File: src/rtl/irq_pkg.sv
// Shared definitions for the interrupt priority controller: FSM encoding,
// bus widths, default vector base and the board-level line assignments.
package irq_pkg;

  localparam int IRQ_VEC_W = 8;
  localparam int IPL_W     = 3;

  localparam logic [IRQ_VEC_W-1:0] VEC_BASE_DEFAULT = 8'h40;

  // Peripheral line indices into irq_in.
  localparam int IRQ_UART    = 0;
  localparam int IRQ_SYSTICK = 1;
  localparam int IRQ_ETH     = 2;

  typedef enum logic [1:0] {
    ST_IDLE = 2'd0,
    ST_REQ  = 2'd1,
    ST_HOLD = 2'd2
  } irq_state_e;

endpackage : irq_pkg

File: src/rtl/irq_prio_ctrl_if.sv
// Vector handshake between the interrupt controller (master) and the CPU
// bus interface (slave) that consumes it during interrupt acknowledge.
interface irq_prio_ctrl_if;
  import irq_pkg::*;

  logic                 irq_req;
  logic [IRQ_VEC_W-1:0] irq_vec;
  logic [IPL_W-1:0]     irq_ipl;
  logic                 irq_ack;

  modport master (
    output irq_req,
    output irq_vec,
    output irq_ipl,
    input  irq_ack
  );

  modport slave (
    input  irq_req,
    input  irq_vec,
    input  irq_ipl,
    output irq_ack
  );

endinterface : irq_prio_ctrl_if

File: src/rtl/irq_sync_edge.sv
// One interrupt line: multi-flop synchroniser, edge-detect delay flop and
// the pending register (level follows the line, edge latches until cleared).
module irq_sync_edge #(
  parameter int   SYNC_STAGES = 2,
  parameter logic EDGE        = 1'b0
) (
  input  logic clk,
  input  logic rst,
  input  logic din,
  input  logic clr,
  output logic pending
);

  logic [SYNC_STAGES-1:0] sync_q;
  logic                   dly_q;
  logic                   sync;
  logic                   rise;

  assign sync = sync_q[SYNC_STAGES-1];
  assign rise = sync & ~dly_q;

  // Synchronise the raw line, delay it one more cycle and update pending.
  // NOTE: sequential state uses non-blocking assignments so every flop
  // samples the pre-edge value of its neighbours, exactly like hardware.
  always_ff @(posedge clk or posedge rst) begin
    if (rst) begin
      sync_q  <= '0;
      dly_q   <= 1'b0;
      pending <= 1'b0;
    end else begin
      sync_q  <= {sync_q[SYNC_STAGES-2:0], din};
      dly_q   <= sync;
      // A new edge in the same cycle as the clear keeps the line pending.
      pending <= EDGE ? (rise | (pending & ~clr)) : sync;
    end
  end

endmodule : irq_sync_edge

File: src/rtl/irq_prio_ctrl.sv
// Fixed-priority interrupt controller: synchronises N_IRQ lines, picks the
// highest pending index and presents its vector until the CPU acknowledges.
module irq_prio_ctrl
  import irq_pkg::*;
#(
  parameter int                   N_IRQ       = 7,
  parameter logic [IRQ_VEC_W-1:0] VEC_BASE    = VEC_BASE_DEFAULT,
  parameter logic [N_IRQ-1:0]     EDGE_MASK   = 7'b0000010,
  parameter int                   SYNC_STAGES = 2
) (
  input  logic                 clk,
  input  logic                 rst,
  input  logic [N_IRQ-1:0]     irq_in,
  irq_prio_ctrl_if.master      bus
);

  localparam int SEL_W = (N_IRQ > 1) ? $clog2(N_IRQ) : 1;

  // Only seven autovector levels exist, and the synchroniser must be 2..3.
  if (N_IRQ < 1 || N_IRQ > 7) begin : g_bad_n_irq
    $error("irq_prio_ctrl: N_IRQ must be in 1..7");
  end
  if (SYNC_STAGES < 2 || SYNC_STAGES > 3) begin : g_bad_sync
    $error("irq_prio_ctrl: SYNC_STAGES must be in 2..3");
  end

  logic [1:0]       rst_q;
  logic             rst_i;
  logic [N_IRQ-1:0] pending;
  logic [N_IRQ-1:0] clr;
  logic             any_pending;
  logic [SEL_W-1:0] winner;
  logic [SEL_W-1:0] sel_q;
  irq_state_e       state_q;

  // Reset bridge: assert immediately with rst, release two clocks later.
  // NOTE: assertion is asynchronous so outputs drop at once; release is
  // synchronous so no flop sees reset removal near its clock edge.
  always_ff @(posedge clk or posedge rst) begin
    if (rst) rst_q <= 2'b11;
    else     rst_q <= {rst_q[0], 1'b0};
  end

  assign rst_i = rst_q[1];

  for (genvar i = 0; i < N_IRQ; i++) begin : g_line
    irq_sync_edge #(
      .SYNC_STAGES (SYNC_STAGES),
      .EDGE        (EDGE_MASK[i])
    ) u_line (
      .clk     (clk),
      .rst     (rst_i),
      .din     (irq_in[i]),
      .clr     (clr[i]),
      .pending (pending[i])
    );
  end

  // Priority encoder: the highest pending index wins.
  // NOTE: every always_comb output gets a default before the loop so no
  // path leaves it unassigned and no latch is inferred.
  always_comb begin
    any_pending = |pending;
    winner      = '0;
    for (int i = 0; i < N_IRQ; i++) begin
      if (pending[i]) winner = SEL_W'(i);
    end
  end

  // Acknowledge clears the delivered line; level lines ignore it.
  assign clr = (state_q == ST_REQ && bus.irq_ack) ? (N_IRQ'(1) << sel_q) : '0;

  // Handshake FSM with registered outputs; no preemption while in REQ.
  always_ff @(posedge clk or posedge rst_i) begin
    if (rst_i) begin
      state_q     <= ST_IDLE;
      sel_q       <= '0;
      bus.irq_req <= 1'b0;
      bus.irq_vec <= '0;
      bus.irq_ipl <= '0;
    end else begin
      case (state_q)
        ST_IDLE: begin
          if (any_pending) begin
            sel_q       <= winner;
            bus.irq_req <= 1'b1;
            bus.irq_vec <= VEC_BASE + IRQ_VEC_W'(winner);
            bus.irq_ipl <= IPL_W'(winner) + IPL_W'(1);
            state_q     <= ST_REQ;
          end
        end
        ST_REQ: begin
          if (bus.irq_ack) begin
            bus.irq_req <= 1'b0;
            bus.irq_ipl <= '0;
            state_q     <= ST_HOLD;
          end
        end
        ST_HOLD: state_q <= ST_IDLE;
        default: state_q <= ST_IDLE;
      endcase
    end
  end

endmodule : irq_prio_ctrl

File: src/flat_wrapper.sv
// flat-port wrapper written by rule: the top's interface ports become plain ports
module irq_prio_ctrl_flat import irq_pkg::*;
#(
  parameter int                   N_IRQ       = 7,
  parameter logic [IRQ_VEC_W-1:0] VEC_BASE    = VEC_BASE_DEFAULT,
  parameter logic [N_IRQ-1:0]     EDGE_MASK   = 7'b0000010,
  parameter int                   SYNC_STAGES = 2
)
  (clk, rst, irq_in, bus_irq_req, bus_irq_vec, bus_irq_ipl, bus_irq_ack);
  irq_prio_ctrl_if bus_i ();
  input  logic clk;
  input  logic rst;
  input  logic [N_IRQ-1:0] irq_in;
  output wire logic [$bits(bus_i.irq_req)-1:0] bus_irq_req;
  output wire logic [$bits(bus_i.irq_vec)-1:0] bus_irq_vec;
  output wire logic [$bits(bus_i.irq_ipl)-1:0] bus_irq_ipl;
  input wire logic [$bits(bus_i.irq_ack)-1:0] bus_irq_ack;
  assign bus_irq_req = bus_i.irq_req;
  assign bus_irq_vec = bus_i.irq_vec;
  assign bus_irq_ipl = bus_i.irq_ipl;
  assign bus_i.irq_ack = bus_irq_ack;
  irq_prio_ctrl #(.N_IRQ(N_IRQ), .VEC_BASE(VEC_BASE), .EDGE_MASK(EDGE_MASK), .SYNC_STAGES(SYNC_STAGES)) u_core (.clk(clk), .rst(rst), .irq_in(irq_in), .bus(bus_i));
endmodule
File: config.mk
export PLATFORM = asap7
export DESIGN_NAME = irq_prio_ctrl_flat
export DESIGN_NICKNAME = d
export VERILOG_FILES = /design/src/rtl/irq_pkg.sv /design/src/rtl/irq_prio_ctrl_if.sv /design/src/rtl/irq_sync_edge.sv /design/src/rtl/irq_prio_ctrl.sv /design/src/flat_wrapper.sv
export SDC_FILE = /design/constraint.sdc
export NUM_CORES = 1
export LEC_CHECK = 0
export BUFFER_PORTS_ARGS = -buffer_cell BUFx2_ASAP7_75t_R
export CORE_ASPECT_RATIO = 0.6
export CORE_MARGIN = 1
export CORE_UTILIZATION = 55
export CORNER = BC
export DETAILED_ROUTE_END_ITERATION = 10
export PLACE_DENSITY = 0.85
export RECOVER_POWER = 25
export SYNTH_ARGS = -nofsm -noshare
export SYNTH_HDL_FRONTEND = slang
export SYNTH_SLANG_ARGS = --single-unit
File: constraint.sdc
# times in ps, capacitances in fF
create_clock -name clk -period 230 [get_ports clk]
set_clock_uncertainty 15 [all_clocks]
set_input_delay 11.5 -clock clk [delete_from_list [all_inputs] [get_ports clk]]
set_output_delay 11.5 -clock clk [all_outputs]
set_load 1 [all_outputs]
Yosys cells after proc, flatten, opt, wreduce, memory -nomap -nowiden
Index checks and enable logic that the tools add are counted.

cells by class
  add/sub/neg operators = 2
  equality and inequality tests = 3
  shift operators = 1
  muxes and demuxes = 16
  bitwise operators = 5
  reductions and logical operators = 7

operators with widths
  cell                 number
  $mux 3               5
  $mux 2               5
  $add 7x3->8 const A  1
  $reduce_or 7->1      1
  $pmux 3 s2           1
  $pmux 2 s2           1
  $reduce_and 2->1     2
  $add 3x1->3 const B  1
  $mux 1               3
  $reduce_and 3->1     1
  $shl 1x3->2 const A  1
  $and 1x1->1          2
  $eq 2x1->1 const B   1
  $logic_not 2->1      1
  $ne 2x1->1 const B   1
  $ne 2x2->1 const B   1
  $not 1->1            2
  $pmux 1 s2           1
  $reduce_bool 2->1    1
  $logic_and 1x1->1    1
  $or 1x1->1           1

word-level totals
  bits in registers = 41
  input bits = 10
  output and inout port bits = 12
  word-level logic and storage cells = 55

Logic depth before layout (Yosys ltp)
Gate-level depths: netlist of run 1.

  depth after elaboration = 9
  mapped depth = 5
  depth with buffers taken out = 4

Cells and area by module
Synthesis of run 1 repeated with hierarchy kept, for this count alone.

second synthesis, totals
  cell total of the unflattened synthesis = 129
  area total of the unflattened synthesis = 20.062 um2

modules (own cells, without submodules)
  module                                       times used  cells an instance  area an instance (um2)  seq. area each (um2)
  irq_prio_ctrl                                1           70                 9.258                   4.549
  irq_sync_edge (u_core.g_line[0].u_line ...)  6           8                  1.473                   1.137
  irq_sync_edge (u_core.g_line[1].u_line)      1           11                 1.968                   1.516

Least setup slack after synthesis of run 1
No wires, ideal clock.

  kind = reg-to-reg
  start point = register u_core.g_line[4].u_line.pending
  end point = register u_core.sel_q[0]
  library setup time = 15.3 ps
  arrival time = 140.7 ps
  required time = 199.7 ps
  setup slack = 59.1 ps
  cell stages (with the launch flop) = 6
  path buffers = 1
  period minus slack after synthesis = 170.9 ps
  cell sequence = DFFASRHQNx1 -> AND4x2 -> AO21x1 -> BUFx6f -> OR4x2 -> OAI21x1

between the ends
  word-level cells in the longest chain between the ends = 3
  elaborated cells on any way between the ends = 5
  those cells by class = mux: 3; reduce/logical: 2

RTL lines
  element                 RTL line             text
  start, declared         irq_sync_edge.sv:11  output logic pending
  start signal, assigned  irq_sync_edge.sv:34  pending <= EDGE ? (rise | (pending & ~clr)) : sync;
  $mux 3 (3 in a row)     irq_prio_ctrl.sv:66  if (pending[i]) winner = SEL_W'(i);
  end signal, assigned    irq_prio_ctrl.sv:85  sel_q <= winner;
  end, declared           irq_prio_ctrl.sv:33  logic [SEL_W-1:0] sel_q;

Several ways; a longest one is shown, not always the timed one.
A chain may end at the register's enable or synchronous reset.

Final worst setup path of run 1
  start point = register u_core.g_line[4].u_line.pending
  end point = register, netlist name u_core.bus.irq_ipl[0]

between the ends
  word-level cells in the longest chain between the ends = 6
  elaborated cells on any way between the ends = 9
  those cells by class = add/sub: 1; eq/ne: 1; mux: 5; reduce/logical: 2

RTL lines
  element              RTL line             text
  $mux 3 (3 in a row)  irq_prio_ctrl.sv:66
  $add 3x1->3          irq_prio_ctrl.sv:88  bus.irq_ipl <= IPL_W'(winner) + IPL_W'(1);
  $mux 3               irq_prio_ctrl.sv:84  if (any_pending) begin
  $pmux 3 s2           irq_prio_ctrl.sv:82  case (state_q)

Several ways; a longest one is shown, not always the timed one. The select of a mux whose other input is x is not followed.

==> results.md, run 1 <==
- Status: finished, final reports clean
- Fraction of layout cells with a size suffix above 1: 0.364
- Ports: 22
- Via Count: 1164
- Synthesized flop and latch total: 34
- Min cycle time layout: 192 ps
- Drt pass-1 iters: 3
- Final WS setup: 38.1 ps
- Reg-to-reg startpoint: u_core.g_line[4].u_line.pending
- Avg Cell Area, Syn: 0.173 um2
- Tot GR Track Use: 0.0693
- Post-synth top area share: 0.711
- Sequential area share after synthesis: 0.711
- M4 track demand over resource: 0.0333
- CTS max path bufs: 2
- Die Y: 6.45 um
- Worst Setup End Kind: flop
- Crit path buf inv count: 0
- Area leader, netlist: DFFASRHQNx1
- Slowest stage cell, crit path: DFFASRHQNx1
- Ant diodes: 0
- Setup CP Type: flop to flop
- Cell depth of the worst flop-to-flop path: 4
- First-pass GRT wire length: 509 um
- Worst setup SP type: flop
- Vias in the first global route: 1155
- Area contributors post-synth: DFFASRHQNx1 71%, INVx1 7.5%, OAI21x1 2.6%, BUFx2 2.0%, NAND2x1 1.9%
- Fill count: 141
- Cell Count, Final, Fillers Out: 230
- Slew Limit Fails: 0
- P_leak: 10.0 nW
- Post-Synthesis Cells: 105
- P&R area growth vs syn: 36.8%
- Max VDD drop: 4130 uV
- Core Region: 31.7 um2
- Hold depth: 5
- Yosys warnings: 1
- Fin Setup TNS: 0 ps
- Full die area: 60.7 um2
- Hold WC Path Type: input pin to flop
- Area taken by multi-input logic gates: 3.28 um2
- Hold endpoint: u_core.g_line[5].u_line.sync_q[0]
- Die Width: 9.41 um
- WL per Instance: 1.29 um
- Worst reg2reg endpoint: u_core.bus.irq_ipl[0]
- Asr flop ratio synth: 1.00
- Residual DRC: 0
- Least-Margin Pin Slew: 81.0 ps
- RSZ-0062 raised after global routing: false
- Total CTS buffers: 5
- Final setup fails: 0
- Min-Delay Startpoint: irq_in[5]
- Pre-CTS setup slack: 42.5 ps
- Worst-path clk slew: 23 ps
- Finished Core Util: 0.782
- Fin nets: 208
- Power Dens Cells: 22000 mW/mm2
- Inst Count DP: 186
- Via density: 5.06
- Worst-path fanout max: 9
- Critical-path cell list: AND4x2 > AO21x1 > OR4x2 > OA21x2
- Routability congestion estimate: 0.546
- Max_cap viols: 0
- Root buf cell: BUFx2
- Netlist cell types: 21
- Main synth FF type: DFFASRHQNx1
- Arrival @ worst endpoint: 201 ps
- ANT nets after route: 0
- Reg area: 12.9 um2
- Clk sinks: 34
- Slew headroom: 0.747
- R2R setup slack: 38 ps
- Critical Path Max Stage Delay: 55 ps
- M2 Use GR: 0.120
- Htree depth: 2
- Top Family by Delay on Critical Path: simple AND/OR/NAND/NOR gates
- Initial DRC count: 4
- Initial Util: 0.571
- Grt peak-use layer: M3
- GRT overflow: 0
- Pin count of the biggest net entering global routing: 21
- Mapped Area: 18.1 um2
- Row cnt: 16
- Final Hold Vio Count: 0
- Req. time, crit path: 239 ps
- Detail Placement HPWL: 184 um
- Drt total wl: 297 um
- M3 Usage GRT: 0.157
- Worst-skew pair later-pin latency: 37 ps
- Period utilisation layout: 0.835
- Post-CTS Resized: 0
- CTS tree: done
- PortBufs: 17
- Max Freq: 5210 MHz
[cells in the mapped netlist (all sizes together) (2+ instances only)]
cell       number
AO21            2
AND4            2
OA211           3
NAND2           4
AND2            3
AND3            3
OAI21           4
INV            31
OA21            2
NOR2            3
DFFASRHQN      34
BUF             6
OR3             2
[sequential cells by signal (all words and copies together) (netlist names)]
signal                        cells
u_core.bus.irq_req                1
u_core.bus.irq_vec                2
u_core.state_q                    2
u_core.sel_q                      2
u_core.rst_q                      2
u_core.g_line.u_line.pending      7
u_core.g_line.u_line.dly_q        1
u_core.g_line.u_line.sync_q      14
u_core.bus.irq_ipl                3
[cells in the final DEF, fill, tap and decap left out, drive strengths merged, types with 3 or more instances in the layout]
cell / instances
NOR2: 3
AND2: 3
TIEHI: 34
TIELO: 5
NAND2: 4
OAI21: 4
INV: 32
BUF: 61
OA211: 3
AND3: 3
DFFASRHQN: 34
[how the worst max path moves through the flow]
| stage | from | end | cells after the start |
|---|---|---|---|
| 4_1_cts | u_core.g_line[4].u_line.pending | u_core.bus.irq_ipl[0] | 4 |
| 3_5_place_dp | u_core.g_line[4].u_line.pending | u_core.bus.irq_ipl[0] | 4 |
| 6_report | u_core.g_line[4].u_line.pending | u_core.bus.irq_ipl[0] | 4 |
| 2_1_floorplan | u_core.g_line[4].u_line.pending | u_core.sel_q[0] | 5 |
| 5_1_grt | u_core.g_line[4].u_line.pending | u_core.bus.irq_ipl[0] | 4 |
| 3_3_place_gp | u_core.g_line[4].u_line.pending | u_core.bus.irq_ipl[0] | 4 |
[through the flow]
stage          power [mW]  hold WS (ps)  instance area (um2)
6_report            0.546          4.29                 24.8
5_1_grt             0.565          2.02                 24.8
4_1_cts             0.545          2.16                 24.8
3_5_place_dp        0.410         -2.39                 21.5
3_3_place_gp        0.406         -2.46                 21.5
2_1_floorplan       0.385         -13.5                 19.7
[area by class of cell]
cell class / instances / area share
Clock buffer: 6 / 0.0218
Clock inverter: 1 / 0.00294
Inverter: 31 / 0.0547
Multi-Input combinational cell: 32 / 0.132
Sequential cell: 34 / 0.520
Tap cell: 32 / 0.0376
Tie cell: 39 / 0.0688
Timing Repair Buffer: 55 / 0.162
[cells by family after synthesis]
| family | share of synthesized area |
|---|---|
| flip-flops | 0.711 |
| buffers and inverters | 0.103 |
| other | 0.00483 |
| AND/OR/NAND/NOR | 0.0909 |
| AO/OA/AOI/OAI | 0.0901 |
[report_power, final]
group	switching, mW	internal (mW)
logic	0.0838	0.0784
clock network	0.0717	0.0511
registers	0.0266	0.234
total	0.182	0.364
[timing repair]
item | 4_1_cts | 5_1_grt
setup endpoints to repair | 0 | 0
setup buffers | 0 | 0
hold endpoints to repair | 12 | 0
hold buffers | 37 | 0
[routing by layer]
| layer | wire length, um | part of all wire | vias to the layer above |
|---|---|---|---|
| M4 | 25 | 0.084 | 16 |
| M3 | 167 | 0.56 | 52 |
| M7 | 0 | 0 | - |
| M6 | 0 | 0 | 0 |
| M1 | - | - | 451 |
| M5 | 11 | 0.037 | 0 |
| M2 | 92 | 0.31 | 645 |
[worst register-to-register path, stage delays in order (launching register included)]
cell and delay, ps:
DFFASRHQNx1 55, AND4x2 31, AO21x1 36, OR4x2 26, OA21x2 17
Power figures use the tool's default switching activity.
==> run 2: changes to the inputs <==
- ABC_AREA: not set -> 1
- CORE_UTILIZATION: 55 -> 50
- PLACE_DENSITY: 0.85 -> 0.82
- clock period: 230 -> 170 ps (I/O delays scaled with it)
==> run 2 against run 1 <==
Compared with the run above:
- area after synthesis increased by 3.1%
- hold slack improved by 4.7 ps
- global-route usage is 0.73 points lower
- clock-buffer cell count unchanged
- worst setup slack got worse by 34 ps
- power up 52%
- critical path type unchanged
- critical endpoint is now u_core.sel_q[1]
- largest cell class unchanged
- largest power group unchanged
==> results.md, run 2 <==
- Status: finished, final reports clean
- Post-synth top area share: 0.690 (-0.0216)
- Max reg flops: 14 (unchanged)
- Comb power frac: 0.347 (+0.050)
- Core Region: 35.9 um2 (+13%)
- Area taken by multi-input logic gates: 3.91 um2 (+19%)
- Req. time, crit path: 180 ps (-60 ps)
- Post-Synthesis Cells: 110 (+4.8%)
- Main synth FF type: DFFASRHQNx1
- Critical Path Max Stage Delay: 55 ps (about the same)
- Via Count: 1225 (+5.2%)
- Total CTS buffers: 5 (unchanged)
- DR top layer: M5
- Pin count of the biggest net entering global routing: 33 (+57%)
- Initial DRC count: 15 (+11)
- Slowest stage cell, crit path: DFFASRHQNx1
- PortBufs: 17 (unchanged)
- CTS tree: done
- Int Pwr: 537 uW (+48%)
- Worst setup SP type: flop
- RSZ-0062 raised after global routing: true
- Max_cap viols: 0 (unchanged)
- WHS: 9.00 ps (+4.71 ps)
- Residual DRC: 0 (unchanged)
- R2R setup slack: 4 ps (-34 ps)
- Root buf cell: BUFx2
- Worst Setup End Kind: flop
- Critical-path cell list: NAND2x2 > NOR2x2 > AOI21x1 > BUFx6f > INVx5 > NOR2x1 > AO21x1
- Clk pwr share: 0.216 (-0.009)
- Slew headroom: 0.686 (-0.0611)
- Final Hold Vio Count: 0 (unchanged)
- Yosys warnings: 1 (unchanged)
- Area leader, netlist: DFFASRHQNx1
- NetSw: 294 uW (+62%)
- Fin nets: 229 (+10%)
- Fill count: 159 (+13%)
- Synthesized flop and latch total: 34 (unchanged)
- Reg-to-reg startpoint: u_core.g_line[5].u_line.pending
- ANT nets after route: 0 (unchanged)
- P_leak: 11.1 nW (+11%)
- Detail Placement HPWL: 193 um (+4.9%)
- Asr flop ratio synth: 1.00 (unchanged)
- Hold WC Path Type: input pin to async pin
- Period utilisation layout: 0.978 (+0.144)
- Commonest non-fill, non-tap cell in the layout: BUFx2
- Final setup fails: 0 (unchanged)
- Cell depth of the worst flop-to-flop path: 7 (+3)
- Reg area: 12.9 um2 (unchanged)
- Max VDD drop: 8140 uV (+97%)
- Fraction of layout cells with a size suffix above 1: 0.391 (+0.0273)
- Mapped Area: 18.7 um2 (+3.1%)
- Sequential area share after synthesis: 0.690 (-0.0216)
- Max Freq: 6010 MHz (+15%)
- Drt total wl: 300 um (+1.0%)
- Post-place instance area: 22.6 um2 (+5.3%)
- WL per Instance: 1.18 um (-8.5%)
- Die Width: 9.89 um (+5.1%)
- Ports: 22 (unchanged)
- Vias in the first global route: 1265 (+9.5%)
- Full die area: 66.6 um2 (+9.9%)
- GRT overflow: 0 (unchanged)
- Htree depth: 2 (unchanged)
- Ant diodes: 0 (unchanged)
- Avg Cell Area, Syn: 0.170 um2 (-1.5%)
- Arrival @ worst endpoint: 176 ps (-25 ps)
- Seq pwr share: 0.438 (-0.040)
- P&R area growth vs syn: 43.8%
- Least-Margin Pin Slew: 101 ps (+19.6 ps)
- Post-synth top cells: 34 x DFFASRHQNx1, 30 x INVx1, 7 x NAND2x1
- Finished Core Util: 0.748 (-0.0340)
- Min cycle time layout: 166 ps (-25.6 ps)
- Routability congestion estimate: 0.539 (-1.4%)
- Slew Limit Fails: 0 (unchanged)
- Top flop regs: u_core.g_line.u_line.sync_q x14, u_core.g_line.u_line.pending x7, u_core.bus.irq_ipl x3
- Worst-skew pair later-pin latency: 38 ps (about the same)
- Net Sw Frac: 0.354 (+0.0204)
- Worst-path fanout max: 8 (-1)
- Initial Util: 0.520 (-0.0511)
- Die Y: 6.74 um (+4.5%)
- Worst reg2reg endpoint: u_core.sel_q[1]
- DR WL M3: 162 um (-3.0%)
- CTS max path bufs: 2 (unchanged)
- Via density: 4.82 (-4.7%)
- Drt pass-1 iters: 2 (-1)
- First-pass GRT wire length: 510 um (+0.20%)
- Top-count cell post-synth: DFFASRHQNx1
- M2 wire length: 100 um (+8.7%)
- Tot GR Track Use: 0.0620 (-0.00734)
- Area contributors post-synth: DFFASRHQNx1 69%, INVx1 7.0%, NAND2x1 3.3%, AOI21x1 3.1%, OAI21x1 2.5%
- M4 WL: 27 um (+8.0%)
- Largest reg by FF count: u_core.g_line.u_line.sync_q
- Netlist cell types: 19 (-9.5%)
- Setup CP Type: flop to flop
- Post-route cell area: 26.9 um2 (+8.3%)
- Clk sinks: 34 (unchanged)
- Most frequent cells in the layout: 67 x BUFx2, 34 x DFFASRHQNx1, 34 x TIEHIx1
- Worst-path clk slew: 25 ps (+2 ps)
- Row cnt: 17 (+1)
- Power Dens Cells: 30900 mW/mm2 (+41%)
==> run 2: cell types whose count changed after synthesis, moves of 2 or more <==
cell / before / now
AO21x1: 2 / 5
NAND2x2: 0 / 2
NAND2x1: 4 / 7
OA211x2: 3 / 0
NOR2x1: 3 / 5
AOI21x1: 1 / 5
OR3x1: 2 / 0
==> run 2: stage by stage <==
step	total power, mW	setup TNS [ps]	worst slack, ps	instances
2_1_floorplan	0.565	-2.33	-2.33	147
5_1_grt	0.855	-0.563	-0.563	254
6_report	0.831	0	3.71	254
4_1_cts	0.828	0	0.403	250
3_3_place_gp	0.628	0	5.71	198
3_5_place_dp	0.635	0	2.29	198
==> run 2: routing by layer <==
metal | track usage | up-vias
M3 | 0.141 | 51
M7 | 0 | -
M6 | 0 | 0
M5 | 0.0213 | 0
M2 | 0.109 | 672
M4 | 0.0330 | 11
M1 | - | 491
==> run 2: cells by family (layout without fill, tap and decap cells) <==
| family | count (synthesis) | in the layout | synth area share |
|---|---|---|---|
| AOI/OAI and AO/OA | 16 | 16 | 0.0928 |
| buffers and inverters | 36 | 109 | 0.0967 |
| DFF | 34 | 34 | 0.690 |
| other | 2 | 39 | 0.00468 |
| and+or+nand+nor | 22 | 22 | 0.116 |
==> run 2: power by group through the flow <==
stage               Sequential [mW]  Clock, mW  Combinational, mW
finish                        0.364      0.179              0.288
global placement              0.370          0              0.257
detailed placement            0.372          0              0.263
global route                  0.367      0.187              0.302
floorplan                     0.373          0              0.193
CTS                           0.364      0.180              0.284
==> run 2: how the worst max path moves through the flow <==
stage                                         start              end  depth (start not counted)
floorplan           u_core.g_line[6].u_line.pending  u_core.sel_q[1]                          6
global placement    u_core.g_line[5].u_line.pending  u_core.sel_q[1]                          7
detailed placement  u_core.g_line[5].u_line.pending  u_core.sel_q[1]                          7
CTS                 u_core.g_line[5].u_line.pending  u_core.sel_q[1]                          7
global route        u_core.g_line[5].u_line.pending  u_core.sel_q[1]                          7
finish              u_core.g_line[5].u_line.pending  u_core.sel_q[1]                          7
==> run 2: final cells by class <==
| type | count | share of cell area |
|---|---|---|
| Tap cell | 34 | 0.0369 |
| Timing Repair Buffer | 70 | 0.196 |
| Clock buffer | 6 | 0.0201 |
| Inverter | 31 | 0.0526 |
| Sequential cell | 34 | 0.480 |
| Multi-Input combinational cell | 38 | 0.145 |
| Tie cell | 39 | 0.0635 |
| Clock inverter | 2 | 0.00543 |
==> run 2: critical path: cells and delay by family, from the launching register on <==
family	cells	cell delay [ps]
and+or+nand+nor	3	34
AOI/OAI and AO/OA	2	22
buffers and inverters	2	26
DFF	1	55
==> run 2: what timing repair did <==
action,CTS,global route
hold endpoints to repair,12,0
resized for setup,0,1
pin swaps,1,2
setup buffers,0,4
endpoints found under the setup margin,1,3
hold buffers,44,0
==> run 3: changes to the inputs <==
- clock period: 170 -> 150 ps (I/O delays scaled with it)
==> run 3 against run 2 <==
Compared with the run above:
- the flow now finishes with violations (setup timing)
- first-iteration DRC count shrank 40%
- combinational power increased by 19%
- sequential cell count did not move
- core utilization increased by 1.1 points
- sequential power up 13%
- die area did not move
- routed wire length is 1.0% lower
- critical path type unchanged
- critical endpoint unchanged
==> results.md, run 3 (synthesis results as in run 2) <==
- Worst Setup End Kind: flop
- Least-Margin Pin Slew: 74.5 ps (-26.1 ps)
- Clk sinks: 34 (unchanged)
- M2 Use GR: 0.126 (+0.0173)
- Post-place instance area: 23.1 um2 (+1.9%)
- Die Width: 9.89 um (unchanged)
- Fin nets: 231 (+0.87%)
- Fill count: 176 (+11%)
- Cell Count, Final, Fillers Out: 255 (+0.39%)
- Slew headroom: 0.767 (+0.0815)
- Drt pass-1 iters: 2 (unchanged)
- WL per Instance: 1.16 um (-1.4%)
- Top flop regs: u_core.g_line.u_line.sync_q x14, u_core.g_line.u_line.pending x7, u_core.bus.irq_ipl x3
- Via density: 4.86 (+0.83%)
- Cell depth of the worst flop-to-flop path: 7 (unchanged)
- Max VDD drop: 8560 uV (+5.1%)
- Worst-skew pair later-pin latency: 37 ps (about the same)
- P&R area growth vs syn: 45.9%
- Hold WC Path Type: input pin to flop
- Worst reg2reg endpoint: u_core.sel_q[1]
- M3 Usage GRT: 0.144 (+0.00255)
- Residual DRC: 0 (unchanged)
- Fraction of layout cells with a size suffix above 1: 0.398 (+0.00728)
- Worst setup path endpoint: u_core.sel_q[1]
- ANT nets after route: 0 (unchanged)
- Via Count: 1240 (+1.2%)
- Total CTS buffers: 5 (unchanged)
- NetSw: 323 uW (+9.7%)
- Most frequent cells in the layout: 66 x BUFx2, 34 x DFFASRHQNx1, 34 x TIEHIx1
- Max_cap viols: 0 (unchanged)
- Grt peak-use layer: M3
- Commonest non-fill, non-tap cell in the layout: BUFx2
- Comb power frac: 0.344 (-0.003)
- Seq pwr share: 0.411 (-0.027)
- Ports: 22 (unchanged)
- DR WL M3: 152 um (-6.2%)
- First-pass GRT wire length: 543 um (+6.5%)
- Post-route cell area: 27.3 um2 (+1.5%)
- Power Dens Cells: 36600 mW/mm2 (+18%)
- WHS: 5.43 ps (-3.57 ps)
- Routability congestion estimate: 0.553 (+2.7%)
- Final WS setup: -17.1 ps (-20.8 ps)
- Worst setup SP type: flop
- Int Pwr: 677 uW (+26%)
- Critical Path Source: u_core.g_line[5].u_line.pending
- RSZ-0062 raised after global routing: true
- M2 wire length: 104 um (+4.0%)
- Fin Setup TNS: -80.3 ps (-80.3 ps)
- Largest reg by FF count: u_core.g_line.u_line.sync_q
- Worst path depth: 7 (unchanged)
- P_leak: 11.7 nW (+4.7%)
- PortBufs: 17 (unchanged)
- Row cnt: 17 (unchanged)
- Core Region: 35.9 um2 (unchanged)
- Slowest stage cell, crit path: DFFASRHQNx1
- Htree depth: 2 (unchanged)
- Detail Placement HPWL: 194 um (+0.67%)
- Failing checks: setup timing
- Drt total wl: 297 um (-1.0%)
- Final Hold Vio Count: 0 (unchanged)
- Vias in the first global route: 1282 (+1.3%)
- Reg-to-reg startpoint: u_core.g_line[5].u_line.pending
- Net Sw Frac: 0.323 (-0.0311)
- GRT overflow: 0 (unchanged)
- Pin count of the biggest net entering global routing: 33 (unchanged)
- Full die area: 66.6 um2 (unchanged)
- Worst-path fanout max: 8 (unchanged)
- Arrival @ worst endpoint: 176 ps (about the same)
- Setup CP Type: flop to flop
- Period utilisation layout: 1.11 (+0.136)
- Ant diodes: 0 (unchanged)
- Slew Limit Fails: 0 (unchanged)
- M4 track demand over resource: 0.0348 (+0.00183)
- Pre-CTS setup slack: -15.7 ps (-18.0 ps)
- R2R setup slack: -17 ps (-21 ps)
- Worst-path clk slew: 23 ps (-2 ps)
- Initial Util: 0.520 (unchanged)
- Tot GR Track Use: 0.0657 (+0.00367)
- Crit path buf inv count: 2 (unchanged)
- CTS tree: done
- M4 WL: 33 um (+22%)
- Final setup fails: 9 (+9)
- Max reg flops: 14 (unchanged)
- Clk pwr share: 0.245 (+0.029)
- Critical-path cell list: NAND2x2 > NOR2x2 > AOI21x1 > BUFx6f > INVx5 > NOR2x1 > AO21x1
- Top Family by Delay on Critical Path: flip-flops
- Root buf cell: BUFx2
- Inst Count DP: 203 (+2.5%)
- Max Freq: 5980 MHz (-0.50%)
- Min cycle time layout: 167 ps (+0.833 ps)
- Req. time, crit path: 159 ps (-21 ps)
- Die Y: 6.74 um (unchanged)
- Initial DRC count: 9 (-6)
- Status: finished, violations left
- CTS max path bufs: 2 (unchanged)
- Critical Path Max Stage Delay: 58 ps (+3 ps)
[run 3: cell types whose count changed in the layout (fill, tap and decap cells not counted), sizes merged]
cell / previous run / this run
BUF: 76 / 79
INV: 33 / 31
[run 3: worst min path at each step]
| stage | endpoint | depth (start not counted) | from | slack [ps] |
|---|---|---|---|---|
| finish | u_core.state_q[0] | 6 | bus_irq_ack | 5 |
| global route | u_core.state_q[0] | 6 | bus_irq_ack | 5 |
| CTS | u_core.state_q[0] | 6 | bus_irq_ack | 5 |
| detailed placement | u_core.g_line[5].u_line.sync_q[0] | 1 | irq_in[5] | -6 |
| global placement | u_core.g_line[1].u_line.sync_q[0] | 1 | irq_in[1] | -6 |
| floorplan | u_core.g_line[0].u_line.sync_q[0] | 0 | irq_in[0] | -17 |
[run 3: repair_timing]
action	CTS	global route
setup buffers	1	0
hold buffers	44	0
endpoints found under the hold margin	12	0
pin swaps	4	1
setup endpoints to repair	10	9
resized for setup	3	0
[run 3: per-layer routing]
metal | share of wire | vias up
M4 | 0.11 | 13
M2 | 0.35 | 663
M5 | 0.024 | 0
M6 | 0 | 0
M7 | 0 | -
M1 | - | 494
M3 | 0.51 | 70
[run 3: per-stage QoR]
step | power [mW] | utilization
floorplan | 0.641 | -
global placement | 0.726 | 0.642
detailed placement | 0.733 | 0.642
CTS | 1.00 | 0.759
global route | 1.03 | 0.759
finish | 0.999 | 0.759
[run 3: cell type report]
class                      instances  area (um2)  area share
clock buffer                       7       0.831      0.0305
inverter                          31        1.41      0.0518
multi-input combinational         38        3.98       0.146
sequential                        34        12.9       0.472
tap                               34       0.991      0.0363
tie                               39        1.71      0.0625
timing repair buffer              72        5.47       0.200
[run 3: power groups by stage]
stage / Clock [mW] / Combinational (mW) / Sequential [mW]
after global routing: 0.254 / 0.362 / 0.414
after CTS: 0.246 / 0.345 / 0.411
after global placement: 0 / 0.309 / 0.418
after detailed placement: 0 / 0.314 / 0.419
after floorplan: 0 / 0.220 / 0.422
final: 0.245 / 0.344 / 0.410
[run 3: worst reg2reg max path: stages (launching register included)]
cell and delay (ps):
DFFASRHQNx1 58, NAND2x2 16, NOR2x2 10, AOI21x1 10
BUFx6f 18, INVx5 8, NOR2x1 7, AO21x1 12
